## src/rtl/lifo_access_arbiter.sv

```systemverilog
// lifo_access_arbiter
//   Arbitrates two requesters onto a single LIFO stack. Each granted request
//   becomes exactly one push or pop on the LIFO. The requester receives a
//   one-cycle ack. The ack carries pop data, or an error flag when the
//   request was a push while full or a pop while empty.
//   Grants alternate round-robin when both clients request. Client 0 wins
//   first after reset. This block is the only driver of the LIFO strobes and
//   data_in.
//
// Parameters
//   DW      data width (LIFO word)
//   PW      width of the LIFO pointer input
//   RD_LAT  cycles from lifo_rd until lifo_dout is valid (1..7)
//
// Ports
//   clk, rst_n            clock (rising edge), async active-low reset
//   req0/req1             client requests, held until ack
//   op0/op1               1 = push, 0 = pop
//   wdata0/wdata1         push data
//   ack0/ack1             one-cycle completion pulses
//   rsp_err, rsp_data     response qualifiers, valid with ack
//   lifo_wr, lifo_rd      one-cycle LIFO strobes
//   lifo_din              LIFO data_in
//   lifo_dout             LIFO data_out
//   lifo_full, lifo_empty LIFO status flags
//   lifo_ptr              LIFO pointer (statistics only)
//   busy                  high whenever the FSM is not idle
//
// Optional feature (macro LIFO_ARB_STATS_EN)
//   Adds the outputs stat_push, stat_pop and stat_err. These are saturating
//   16-bit counters. It also adds stat_max_ptr, the high-water mark of
//   lifo_ptr.

module lifo_access_arbiter #(
  parameter int unsigned DW     = 32,
  parameter int unsigned PW     = 10,
  parameter int unsigned RD_LAT = 1
) (
  input  logic          clk,
  input  logic          rst_n,
  input  logic          req0,
  input  logic          req1,
  input  logic          op0,
  input  logic          op1,
  input  logic [DW-1:0] wdata0,
  input  logic [DW-1:0] wdata1,
  output logic          ack0,
  output logic          ack1,
  output logic          rsp_err,
  output logic [DW-1:0] rsp_data,
  output logic          lifo_wr,
  output logic          lifo_rd,
  output logic [DW-1:0] lifo_din,
  input  logic [DW-1:0] lifo_dout,
  input  logic          lifo_full,
  input  logic          lifo_empty,
  input  logic [PW-1:0] lifo_ptr,
  output logic          busy
`ifdef LIFO_ARB_STATS_EN
  ,
  output logic [15:0]   stat_push,
  output logic [15:0]   stat_pop,
  output logic [15:0]   stat_err,
  output logic [PW-1:0] stat_max_ptr
`endif
);

  typedef enum logic [1:0] {
    IDLE  = 2'd0,
    ISSUE = 2'd1,
    WAIT  = 2'd2,
    RESP  = 2'd3
  } state_t;

  localparam logic [2:0] LAT_LAST = 3'(RD_LAT - 1);

  state_t     state;
  logic       gnt;         // client owning the current transaction
  logic       last_grant;  // client served most recently
  logic       op_q;        // latched operation, 1 = push
  logic       err_q;       // latched legality verdict
  logic [2:0] wait_cnt;

  // Arbitration: a lone requester wins outright; on a tie the client
  // that was not served last wins.
  logic          grant_c;
  logic          sel_op;
  logic [DW-1:0] sel_wdata;

  always_comb begin
    grant_c = ~last_grant;
    if (req0 && !req1) begin
      grant_c = 1'b0;
    end else if (req1 && !req0) begin
      grant_c = 1'b1;
    end
  end

  assign sel_op    = grant_c ? op1    : op0;
  assign sel_wdata = grant_c ? wdata1 : wdata0;

  // The strobes and lifo_din are registered. They are therefore loaded on
  // the transition into ISSUE, and are high exactly for the ISSUE cycle.
  // The full/empty flags are sampled on that same edge. The flags cannot
  // change in between, because nothing else drives the LIFO.
  always_ff @(posedge clk or negedge rst_n) begin
    if (!rst_n) begin
      state      <= IDLE;
      gnt        <= 1'b0;
      last_grant <= 1'b1;
      op_q       <= 1'b0;
      err_q      <= 1'b0;
      wait_cnt   <= '0;
      ack0       <= 1'b0;
      ack1       <= 1'b0;
      rsp_err    <= 1'b0;
      rsp_data   <= '0;
      lifo_wr    <= 1'b0;
      lifo_rd    <= 1'b0;
      lifo_din   <= '0;
      busy       <= 1'b0;
    end else begin
      case (state)
        IDLE: begin
          if (req0 || req1) begin
            gnt   <= grant_c;
            op_q  <= sel_op;
            busy  <= 1'b1;
            state <= ISSUE;
            if (sel_op) begin
              err_q    <= lifo_full;
              lifo_wr  <= ~lifo_full;
              lifo_din <= lifo_full ? '0 : sel_wdata;
            end else begin
              err_q    <= lifo_empty;
              lifo_rd  <= ~lifo_empty;
            end
          end
        end

        ISSUE: begin
          lifo_wr  <= 1'b0;
          lifo_rd  <= 1'b0;
          lifo_din <= '0;
          wait_cnt <= '0;
          if (!op_q && !err_q) begin
            state <= WAIT;
          end else begin
            ack0    <= ~gnt;
            ack1    <= gnt;
            rsp_err <= err_q;
            state   <= RESP;
          end
        end

        WAIT: begin
          if (wait_cnt == LAT_LAST) begin
            rsp_data <= lifo_dout;
            ack0     <= ~gnt;
            ack1     <= gnt;
            state    <= RESP;
          end else begin
            wait_cnt <= wait_cnt + 3'd1;
          end
        end

        RESP: begin
          ack0       <= 1'b0;
          ack1       <= 1'b0;
          rsp_err    <= 1'b0;
          rsp_data   <= '0;
          busy       <= 1'b0;
          last_grant <= gnt;
          state      <= IDLE;
        end

        default: state <= IDLE;
      endcase
    end
  end

`ifdef LIFO_ARB_STATS_EN
  always_ff @(posedge clk or negedge rst_n) begin
    if (!rst_n) begin
      stat_push    <= '0;
      stat_pop     <= '0;
      stat_err     <= '0;
      stat_max_ptr <= '0;
    end else begin
      if (lifo_wr && stat_push != 16'hFFFF) begin
        stat_push <= stat_push + 16'd1;
      end
      if (lifo_rd && stat_pop != 16'hFFFF) begin
        stat_pop <= stat_pop + 16'd1;
      end
      if (state == ISSUE && err_q && stat_err != 16'hFFFF) begin
        stat_err <= stat_err + 16'd1;
      end
      if (lifo_ptr > stat_max_ptr) begin
        stat_max_ptr <= lifo_ptr;
      end
    end
  end
`else
  logic unused_ptr;
  assign unused_ptr = ^lifo_ptr;
`endif

endmodule

```

## config.mk

```make
export PLATFORM = ihp-sg13g2
export DESIGN_NAME = lifo_access_arbiter
export DESIGN_NICKNAME = d
export VERILOG_FILES = /design/src/rtl/lifo_access_arbiter.sv
export SDC_FILE = /design/constraint.sdc
export NUM_CORES = 1
export LEC_CHECK = 0
export BUFFER_PORTS_ARGS = -buffer_cell sg13g2_buf_4
export CAP_MARGIN = 10
export CORE_UTILIZATION = 48
export DETAILED_ROUTE_END_ITERATION = 8
export GPL_ROUTABILITY_DRIVEN = 0
export GPL_TIMING_DRIVEN = 0
export PLACE_DENSITY = 0.82
export SYNTH_ARGS = -nofsm -noshare
export SYNTH_HDL_FRONTEND = slang
export SYNTH_SLANG_ARGS = --single-unit
```

## constraint.sdc

```tcl
create_clock -name clk -period 1.4 [get_ports clk]
set_clock_uncertainty 0.1 [all_clocks]
set_input_delay 0.42 -clock clk [delete_from_list [all_inputs] [get_ports clk]]
set_output_delay 0.42 -clock clk [all_outputs]
set_load 0.02 [all_outputs]
```

==> results of run 1 <==
worst max-delay path: cells and delay by family:
kind	cells	cell delay, ns
AOI/OAI and AO/OA	3	0.32
buffers and inverters	5	0.51
and+or+nand+nor	2	0.21
final cells by class:
type | count | area, um^2
clock inverter | 1 | 5.443
sequential | 79 | 3874
timing repair buffer | 212 | 2845
fill | 557 | 3313
multi-input combinational | 228 | 2263
inverter | 40 | 217.7
buffer | 26 | 263.1
clock buffer | 17 | 391.9
cells in the mapped netlist (all sizes together):
| library cell | instances | area [um^2] |
|---|---|---|
| nand3b | 3 | 38.10 |
| nor2 | 71 | 515.3 |
| dfrbpq | 79 | 3870 |
| or2 | 1 | 9.072 |
| a22oi | 36 | 390.5 |
| and3 | 1 | 12.70 |
| buf | 26 | 259.5 |
| and2 | 4 | 36.29 |
| a21oi | 2 | 18.14 |
| xor2 | 1 | 14.52 |
| nand2b | 2 | 18.14 |
| nand2 | 7 | 50.80 |
| nand3 | 3 | 27.22 |
| nor3 | 38 | 352.0 |
| o21ai | 14 | 127.0 |
| mux2 | 3 | 54.43 |
| inv | 40 | 217.7 |
| nor2b | 5 | 52.62 |
| a21o | 37 | 469.9 |
power by group through the flow:
stage	logic [mW]	registers (mW)	clock network, mW
after floorplan	1.16	4.83	0
final	3.18	4.49	1.44
after global routing	3.43	4.56	1.55
after global placement	2.86	4.48	0
after detailed placement	3.06	4.52	0
after CTS	3.10	4.49	1.46
state kept, by name, summed over array words and instances, names as in the netlist:
signal / count
lifo_wr: 1
ack0: 1
state: 2
lifo_rd: 1
ack1: 1
rsp_err: 1
gnt: 1
op_q: 1
rsp_data: 32
wait_cnt: 3
busy: 1
lifo_din: 32
err_q: 1
last_grant: 1
cell families (layout without fill, tap and decap cells):
logic type / after synthesis / count (layout) / synth area share (%)
multiplexers: 3 / 3 / 0.8330
XOR/XNOR: 1 / 1 / 0.2221
AO/OA/AOI/OAI: 89 / 89 / 15.39
flip-flops: 79 / 79 / 59.23
buffers and inverters: 66 / 296 / 7.303
AND/OR/NAND/NOR: 135 / 135 / 17.02
layout by cell type (no fill, tap or decap), types with 2 or more instances in the layout:
master / instances
nor3_1: 28
nor3_2: 10
buf_2: 14
nor2b_1: 2
and2_1: 4
nand3b_1: 3
buf_4: 181
a21o_1: 37
a22oi_1: 36
buf_8: 19
inv_1: 41
o21ai_1: 14
dfrbpq_1: 77
nand2b_1: 2
buf_1: 41
nand3_1: 3
mux2_1: 3
nor2_1: 71
nor2b_2: 3
dfrbpq_2: 2
nand2_1: 7
per-layer routing:
metal | track usage [%] | part of all wire [%] | vias to the layer above
Metal2 | 30.28 | 60 | 1656
Metal4 | 0.05915 | 3.4 | 2
Metal3 | 12.95 | 36 | 99
Metal5 | 0 | 0.0057 | -
Metal1 | - | - | 1782
per-stage QoR:
stage | TNS, ns | std cells | power (mW) | hold slack, ns
after floorplan | 0 | 373 | 5.992 | 0.1865
after global placement | -4.346 | 546 | 7.337 | 0.1897
after detailed placement | -9.943 | 579 | 7.572 | 0.2041
after CTS | 0 | 597 | 9.046 | 0.1475
after global routing | -0.1865 | 603 | 9.540 | 0.1209
final | 0 | 603 | 9.108 | 0.1607
final timing paths:
check | endpoint | slack (ns)
worst min register to register | lifo_din[0] | 0.21
worst max register to register | lifo_din[29] | 0.04
max in group asynchronous | lifo_din[19] | 0.29
worst max-delay path | lifo_din[29] | 0.04
worst min-delay path | rsp_data[8] | 0.16
min in group asynchronous | lifo_din[29] | 0.34
timing repair:
| item | CTS | global route |
|---|---|---|
| gates cloned | 0 | 0 |
| pin swaps | 0 | 3 |
| setup endpoints to repair | 31 | 53 |
| gates resized for setup | 9 | 24 |
| setup buffers | 0 | 6 |
==> impl_metrics.py, run 1 <==
metrics = {
    "finish": {
        "fin_area_um2": 9859,
        "diodes": 0,
        "final_core_util_pct": 74.85,
        "drive_gt1_share_pct": 38.14,
        "num-nets-final": 718,
        "syn_to_final_growth_pct": 50.86,
    },
    "detailed_routing": {
        "wl_metal2_um": 10580,
        "detail-route-antenna-nets": 0,
        "wl_metal4_um": 589,
        "dr.pass1.iters": 4,
        "wirelength_um": 17480,
        "drc": 0,
        "routed-wl-metal3_um": 6314,
        "drt_iter0_drc": 235,
        "via_per_inst": 5.869,
        "vias": 3539,
        "wl_per_cell_um": 28.99,
    },
    "clock_tree": {
        "clkLatencyLatePin_ns": 0.33,
        "cts_max_path_buffers": 2,
        "cts_hold_buf": 0,
        "cts_max_level": 4,
        "root_buffer": "buf_4",
        "clock_sinks": 79,
        "cts_tree": "done",
        "cts_made_buffers": 17,
        "clkTransAtPathRegs_ns": 0.03,
    },
    "worst_setup_path": {
        "crit_start": "req1",
        "crit_arrival_ns": 1.48,
        "rr_startpoint": "state[1]",
        "crit_slowest_cell": "buf_4",
        "worstPathRequired_ns": 1.51,
        "path_cells": "buf_4 > nor2b_2 > a22oi_1 > and2_1 > buf_4 > o21ai_1 > buf_4 > buf_8 > buf_4 > a21o_1",
        "reg2regPathDepth": 8,
        "cp_common_cell": "buf_4",
        "cp-start-kind": "primary input",
        "cp-end-kind": "flip-flop",
        "path_max_fanout": 8,
        "crit_type": "primary input to flip-flop",
        "slowest_delay_ns": 0.15,
    },
    "placed_design": {
        "place_area_um2": 9286,
        "place_ws_ns": -0.3556,
        "dp_hpwl_um": 14300,
        "portBuffers": 173,
    },
    "global_routing": {
        "grt_usage_pct": 10.27,
        "grt_max_degree": 17,
        "grt_pass1_vias": 3606,
        "antenna_found_initial": 0,
        "overflow": 0,
        "grt_pass1_wl_um": 26420,
    },
    "power_and_ir_drop": {
        "ir_worst_vdd_mv": 10.98,
        "power_frac_seq_pct": 49.3,
        "power_frac_comb_pct": 34.9,
        "p_leak_nw": 299.8,
        "pwr-share-clk_pct": 15.8,
        "power_per_cell_area_nw_per_um2": 923.8,
        "sw_frac_of_total_pct": 27.53,
        "netSwitchingPower_mw": 2.507,
        "intPower_mw": 6.601,
    },
    "floorplan": {
        "rows": 30,
        "die_area_um2": 23010,
        "die_w_um": 151.7,
        "taps": 0,
        "core_area_um2": 13170,
        "initial_core_util_pct": 49.61,
        "io_pins": 184,
        "die_height_um": 151.7,
    },
    "synthesis": {
        "yosys.cell_types.count": 24,
        "synth_nets": 487,
        "yosysSeqAreaShare_pct": 59.23,
        "syn-cell-area_um2": 6535,
        "yosys_warnings": 1,
        "synth-seq-cells": 79,
        "synth_cells": 373,
        "synth.avg_cell_area_um2": 17.52,
    },
    "sta": {
        "final-max-slew-violation-count": 0,
        "rsz0062_at_grt": "true",
        "finalHoldViolations": 0,
        "period_minus_slack_ns": 1.364,
        "relSlewSlack_pct": 89.92,
        "drv_fanout": 1,
        "period_share_pct": 97.41,
        "worstMarginPinSlew_ns": 0.2528,
        "finalSetupViolations": 0,
        "max_freq_mhz": 733.3,
        "layout_setup_ws_ns": 0.03627,
    },
    "outcome": {
        "violations": "fanout limit",
        "status": "finished with violations",
    },
    "job": {
        "cap_violations": 0,
    },
    "hold_path": {
        "hold_class": "primary input to flip-flop",
        "min_path_cells": 3,
        "hold_start": "lifo_dout[8]",
    },
}
Note: power is estimated with default switching activity, not from simulation.
==> inputs of run 2 (changes only) <==
--- a/config.mk
+++ b/config.mk
@@ -7,11 +7,12 @@
 export LEC_CHECK = 0
 export BUFFER_PORTS_ARGS = -buffer_cell sg13g2_buf_4
 export CAP_MARGIN = 10
-export CORE_UTILIZATION = 48
+export CORE_UTILIZATION = 49
+export CTS_BUF_LIST = sg13g2_buf_4
 export DETAILED_ROUTE_END_ITERATION = 8
 export GPL_ROUTABILITY_DRIVEN = 0
 export GPL_TIMING_DRIVEN = 0
-export PLACE_DENSITY = 0.82
+export PLACE_DENSITY = 0.83
 export SYNTH_ARGS = -nofsm -noshare
 export SYNTH_HDL_FRONTEND = slang
 export SYNTH_SLANG_ARGS = --single-unit
==> impl_metrics.py, run 2 (synthesis gave the netlist of run 1 again) <==
metrics = {
    "outcome": {
        "status": "finished with violations",
        "violations": "fanout limit",
    },
    "clock_tree": {
        "root_buffer": "buf_4",
        "cts_hold_buf": 0,
        "cts_tree": "done",
        "cts_max_level": 4,
        "clock_sinks": 79,
        "clkTransAtPathRegs_ns": 0.05,
        "cts_max_path_buffers": 2,
        "cts_made_buffers": 17,
        "clkLatencyLatePin_ns": 0.28,
    },
    "floorplan": {
        "die_w_um": 150.5,
        "initial_core_util_pct": 50.03,
        "die_area_um2": 22650,
        "die_height_um": 150.5,
        "rows": 30,
        "core_area_um2": 13060,
        "io_pins": 184,
        "taps": 0,
    },
    "global_routing": {
        "antenna_found_initial": 0,
        "grt_pass1_vias": 3593,
        "grt_max_degree": 17,
        "grt_pass1_wl_um": 25320,
        "grt_usage_pct": 10.15,
        "overflow": 0,
    },
    "placed_design": {
        "place_area_um2": 9279,
        "portBuffers": 173,
        "dp_hpwl_um": 14220,
    },
    "worst_setup_path": {
        "slowest_delay_ns": 0.19,
        "crit_start": "req0",
        "crit_arrival_ns": 1.42,
        "r2r_slack_ns": 0.10,
        "crit_type": "primary input to flip-flop",
        "cp-end-kind": "flip-flop",
        "worstPathRequired_ns": 1.47,
        "cp-endpoint": "lifo_din[31]",
        "cp_common_cell": "buf_1",
        "crit_slowest_cell": "buf_1",
        "path_cells": "buf_4 > nor2b_2 > buf_1 > a21oi_2 > buf_1 > buf_1 > nor2_1 > nor3_1 > a21o_1",
        "r2r_end": "lifo_din[31]",
        "rr_startpoint": "state[0]",
        "cp-start-kind": "primary input",
        "path_max_fanout": 8,
        "reg2regPathDepth": 8,
    },
    "detailed_routing": {
        "vias": 3481,
        "dr.pass1.iters": 4,
        "drc": 0,
        "detail-route-antenna-nets": 0,
        "wirelength_um": 17230,
        "wl_per_cell_um": 28.63,
        "via_per_inst": 5.782,
        "drt_iter0_drc": 242,
    },
    "finish": {
        "num-nets-final": 717,
        "drive_gt1_share_pct": 38.21,
        "syn_to_final_growth_pct": 48.95,
        "fin_area_um2": 9734,
        "mostFrequentLayoutCell": "buf_4",
        "final_cell_mix": "buf_4, dfrbpq_1, nor2_1",
        "diodes": 0,
        "largestRegisters": "lifo_din: 32 flops, rsp_data: 32 flops, wait_cnt: 3 flops",
    },
    "sta": {
        "period_share_pct": 96.47,
        "drv_fanout": 1,
        "relSlewSlack_pct": 89.74,
        "rsz0062_at_grt": "false",
        "max_freq_mhz": 740.4,
        "whs_ns": 0.2067,
        "period_minus_slack_ns": 1.351,
        "finalSetupViolations": 0,
        "final-max-slew-violation-count": 0,
        "finalHoldViolations": 0,
        "worstMarginPinSlew_ns": 0.2573,
    },
    "power_and_ir_drop": {
        "intPower_mw": 6.223,
        "sw_frac_of_total_pct": 28.15,
        "power_per_cell_area_nw_per_um2": 889.8,
        "pwr-share-clk_pct": 10.9,
        "power_frac_comb_pct": 37.4,
        "p_leak_nw": 296.8,
        "ir_worst_vdd_mv": 12.30,
        "netSwitchingPower_mw": 2.438,
        "power_frac_seq_pct": 51.7,
    },
    "hold_path": {
        "hold_class": "primary input to flip-flop",
    },
    "job": {
        "cap_violations": 0,
    },
}
[run 2: changes by cell type in the layout (fill, tap and decap cells not counted)]
cell    previous run  this run
buf_8             19         6
buf_4            181       195
buf_1             41        39
nor3_2            10         9
nor3_1            28        29
[run 2: repair_timing]
action | 4_1_cts | 5_1_grt
resized for setup | 15 | 22
pin swaps | 1 | 3
setup buffers | 1 | 5
cloned | 0 | 0
endpoints found under the setup margin | 47 | 52
[run 2: per-stage QoR]
step | setup WS [ns] | instances | util, % | total power [mW] | TNS [ns]
after detailed placement | -0.3667 | 578 | 71.03 | 7.565 | -11.94
after global routing | 0.001752 | 602 | 74.51 | 9.074 | 0
after CTS | 0.01007 | 597 | 73.38 | 8.568 | 0
final | 0.04946 | 602 | 74.51 | 8.661 | 0
after floorplan | 0.04899 | 373 | - | 5.992 | 0
after global placement | -0.1611 | 546 | 69.25 | 7.332 | -4.315
[run 2: how the worst min path moves through the flow]
stage                       startpoint          end  cells past startpoint
after CTS                 lifo_dout[5]  rsp_data[5]                      3
after global routing      lifo_dout[4]  rsp_data[4]                      3
after global placement            ack1         ack1                      2
final                     lifo_dout[5]  rsp_data[5]                      3
after detailed placement          ack0         ack0                      2
after floorplan                    gnt   last_grant                      1
[run 2: worst max-delay path, delay by kind of cell]
kind / cells / cell delay (ns)
AND/OR/NAND/NOR: 3 / 0.29
AO/OA/AOI/OAI: 2 / 0.23
buffers and inverters: 4 / 0.49
[run 2: area by class of cell]
| type | count | area, um^2 |
|---|---|---|
| clock inverter | 1 | 5.443 |
| timing repair buffer | 211 | 2872 |
| fill | 552 | 3329 |
| sequential | 79 | 3874 |
| clock buffer | 17 | 246.8 |
| buffer | 26 | 263.1 |
| multi-input combinational | 228 | 2255 |
| inverter | 40 | 217.7 |
[run 2: metal layers]
metal	vias to the layer above	wire length (um)	track usage (%)
Metal1	1777	-	-
Metal5	-	0	0
Metal3	82	6460	13.80
Metal2	1622	10230	28.19
Metal4	0	543	0.3261
[run 2: power by group through the flow]
stage / clock network (mW) / logic, mW / registers [mW]
6_report: 0.946 / 3.24 / 4.47
5_1_grt: 1.05 / 3.49 / 4.54
4_1_cts: 0.965 / 3.13 / 4.48
3_5_place_dp: 0 / 3.06 / 4.51
3_3_place_gp: 0 / 2.85 / 4.48
2_1_floorplan: 0 / 1.16 / 4.83
==> inputs of run 3 (changes only) <==
--- a/config.mk
+++ b/config.mk
@@ -5,14 +5,15 @@
 export SDC_FILE = /design/constraint.sdc
 export NUM_CORES = 1
 export LEC_CHECK = 0
+export ABC_AREA = 1
 export BUFFER_PORTS_ARGS = -buffer_cell sg13g2_buf_4
 export CAP_MARGIN = 10
-export CORE_UTILIZATION = 49
+export CORE_UTILIZATION = 51
 export CTS_BUF_LIST = sg13g2_buf_4
 export DETAILED_ROUTE_END_ITERATION = 8
 export GPL_ROUTABILITY_DRIVEN = 0
 export GPL_TIMING_DRIVEN = 0
-export PLACE_DENSITY = 0.83
+export PLACE_DENSITY = 0.84
 export SYNTH_ARGS = -nofsm -noshare
 export SYNTH_HDL_FRONTEND = slang
 export SYNTH_SLANG_ARGS = --single-unit
==> impl_metrics.py, run 3 <==
metrics = {
    "outcome": {
        "status": "finished with violations",
        "violations": "fanout limit",
    },
    "worst_setup_path": {
        "cp-start-kind": "flip-flop",
        "crit_type": "flip-flop to flip-flop",
        "crit_arrival_ns": 1.41,
        "worstPathRequired_ns": 1.46,
        "reg2regPathDepth": 9,
        "path_max_fanout": 8,
        "cp-end-kind": "flip-flop",
    },
    "global_routing": {
        "grt_usage_pct": 10.39,
        "overflow": 0,
        "grt_pass1_vias": 4194,
        "antenna_found_initial": 0,
        "grt_pass1_wl_um": 28610,
        "grt_max_degree": 17,
    },
    "hold_path": {
        "hold_class": "flip-flop to flip-flop",
        "min_path_cells": 2,
    },
    "finish": {
        "drive_gt1_share_pct": 40.88,
        "largestRegisters": "lifo_din: 32 flops, rsp_data: 32 flops, wait_cnt: 3 flops",
        "final_cells": 746,
        "final_core_util_pct": 75.97,
        "final_cell_mix": "buf_4, nand2_1, dfrbpq_1",
        "num-nets-final": 861,
        "mostFrequentLayoutCell": "buf_4",
        "syn_to_final_growth_pct": 43.40,
        "diodes": 0,
    },
    "sta": {
        "finalHoldViolations": 0,
        "drv_fanout": 1,
        "relSlewSlack_pct": 89.59,
        "worstMarginPinSlew_ns": 0.2610,
        "finalSetupTns_ns": 0,
        "layout_setup_ws_ns": 0.04730,
        "period_minus_slack_ns": 1.353,
        "period_share_pct": 96.62,
        "finalSetupViolations": 0,
        "final-max-slew-violation-count": 0,
        "max_freq_mhz": 739.3,
        "rsz0062_at_grt": "true",
    },
    "floorplan": {
        "core_area_um2": 14120,
        "taps": 0,
        "die_w_um": 156.1,
        "die_area_um2": 24370,
        "rows": 31,
        "initial_core_util_pct": 52.98,
        "io_pins": 184,
        "die_height_um": 156.1,
    },
    "power_and_ir_drop": {
        "p_leak_nw": 308.5,
        "ir_worst_vdd_mv": 16.30,
        "sw_frac_of_total_pct": 30.61,
        "intPower_mw": 6.272,
        "power_frac_comb_pct": 40.6,
        "power_frac_seq_pct": 48.9,
        "power_per_cell_area_nw_per_um2": 842.9,
        "pwr-share-clk_pct": 10.5,
        "netSwitchingPower_mw": 2.767,
    },
    "detailed_routing": {
        "detail-route-antenna-nets": 0,
        "wirelength_um": 18680,
        "wl_metal4_um": 591,
        "wl_per_cell_um": 25.04,
        "drt_iter0_drc": 222,
        "routed-wl-metal3_um": 7084,
        "wl_metal2_um": 11010,
        "vias": 4057,
        "via_per_inst": 5.438,
        "drc": 0,
        "dr.pass1.iters": 5,
    },
    "clock_tree": {
        "cts_hold_buf": 0,
        "cts_made_buffers": 17,
        "clock_sinks": 79,
        "root_buffer": "buf_4",
        "clkTransAtPathRegs_ns": 0.05,
        "cts_tree": "done",
        "cts_max_path_buffers": 2,
        "clkLatencyLatePin_ns": 0.28,
        "cts_max_level": 4,
    },
    "synthesis": {
        "yosysSeqAreaShare_pct": 51.75,
        "synth.avg_cell_area_um2": 14.75,
        "synth_most_common_cell": "nand2_1",
        "yosys.cell_types.count": 21,
        "yosys.area.top_type": "dfrbpq_1",
        "synthTopCellsByArea": "dfrbpq_1, nand2_2, nand2_1, nor2_1, nand3_1",
        "syn-cell-area_um2": 7479,
        "synthFlopType": "dfrbpq_1",
        "synth_cells": 507,
        "synth-seq-cells": 79,
        "synth_nets": 621,
        "yosys_warnings": 1,
        "synthTopCellsByCount": "nand2_1, dfrbpq_1, nor2_1, nand2_2, inv_1",
        "netlist.area_leader.share_pct": 51.75,
    },
    "placed_design": {
        "place_ws_ns": -0.4256,
        "portBuffers": 173,
        "dp.cells": 720,
        "dp_hpwl_um": 15330,
    },
    "job": {
        "cap_violations": 0,
    },
}
[run 3: cells by family after synthesis]
logic type / share of synthesized area (%)
flops: 51.75
buf+inv: 7.084
compound gates: 5.677
simple gates: 35.49
[run 3: layout make-up]
cell class              count  area (um^2)
flip-flops and latches     79         3876
fillers                   607         3393
multi-input cells         356         3097
repair buffers            221         2970
plain buffers              28        288.5
clock buffers              17        246.8
inverters                  44        241.3
clock inverters             1        5.443
[run 3: critical path, cell delays in order, from the launching register on]
cell and delay, ns:
dfrbpq_2 0.20, inv_2 0.07, nor2_1 0.09, nor2_2 0.14, buf_1 0.16, buf_2 0.16, nand2_1 0.08, nor2_1 0.08
nand3_1 0.11, nand2_2 0.05
[run 3: repair_timing]
item / CTS / global route
gates resized for setup: 18 / 18
pin swaps: 1 / 2
setup buffers: 2 / 6
setup endpoints to repair: 30 / 55
[run 3: worst paths after layout]
path	to	slack, ns	from
max reg2reg	lifo_din[10]	0.05	state[0]
min in group asynchronous	rsp_data[30]	0.54	rst_n
min reg2reg	rsp_err	0.19	rsp_err
min	rsp_err	0.19	rsp_err
max in group asynchronous	lifo_din[12]	0.07	rst_n
max	lifo_din[10]	0.05	state[0]
[run 3: power by group through the flow]
stage,registers [mW],logic [mW],clock network [mW]
floorplan,4.75,1.56,0
global placement,4.43,3.24,0
detailed placement,4.46,3.48,0
CTS,4.42,3.60,0.972
global route,4.48,4.01,1.06
finish,4.42,3.67,0.952
[run 3: stage by stage]
step	hold slack (ns)	cell area [um^2]	total power, mW
5_1_grt	0.1898	10720	9.541
4_1_cts	0.1903	10610	8.992
3_3_place_gp	0.1741	9990	7.671
2_1_floorplan	0.1600	7479	6.313
6_report	0.1929	10720	9.040
3_5_place_dp	0.1777	10280	7.934
[run 3: layer usage]
| layer | vias to the layer above | track usage (%) | share of wire (%) |
|---|---|---|---|
| Metal5 | - | 0 | 0 |
| Metal4 | 0 | 0.1128 | 3.2 |
| Metal1 | 2110 | - | - |
| Metal2 | 1851 | 29.12 | 59 |
| Metal3 | 96 | 14.11 | 38 |
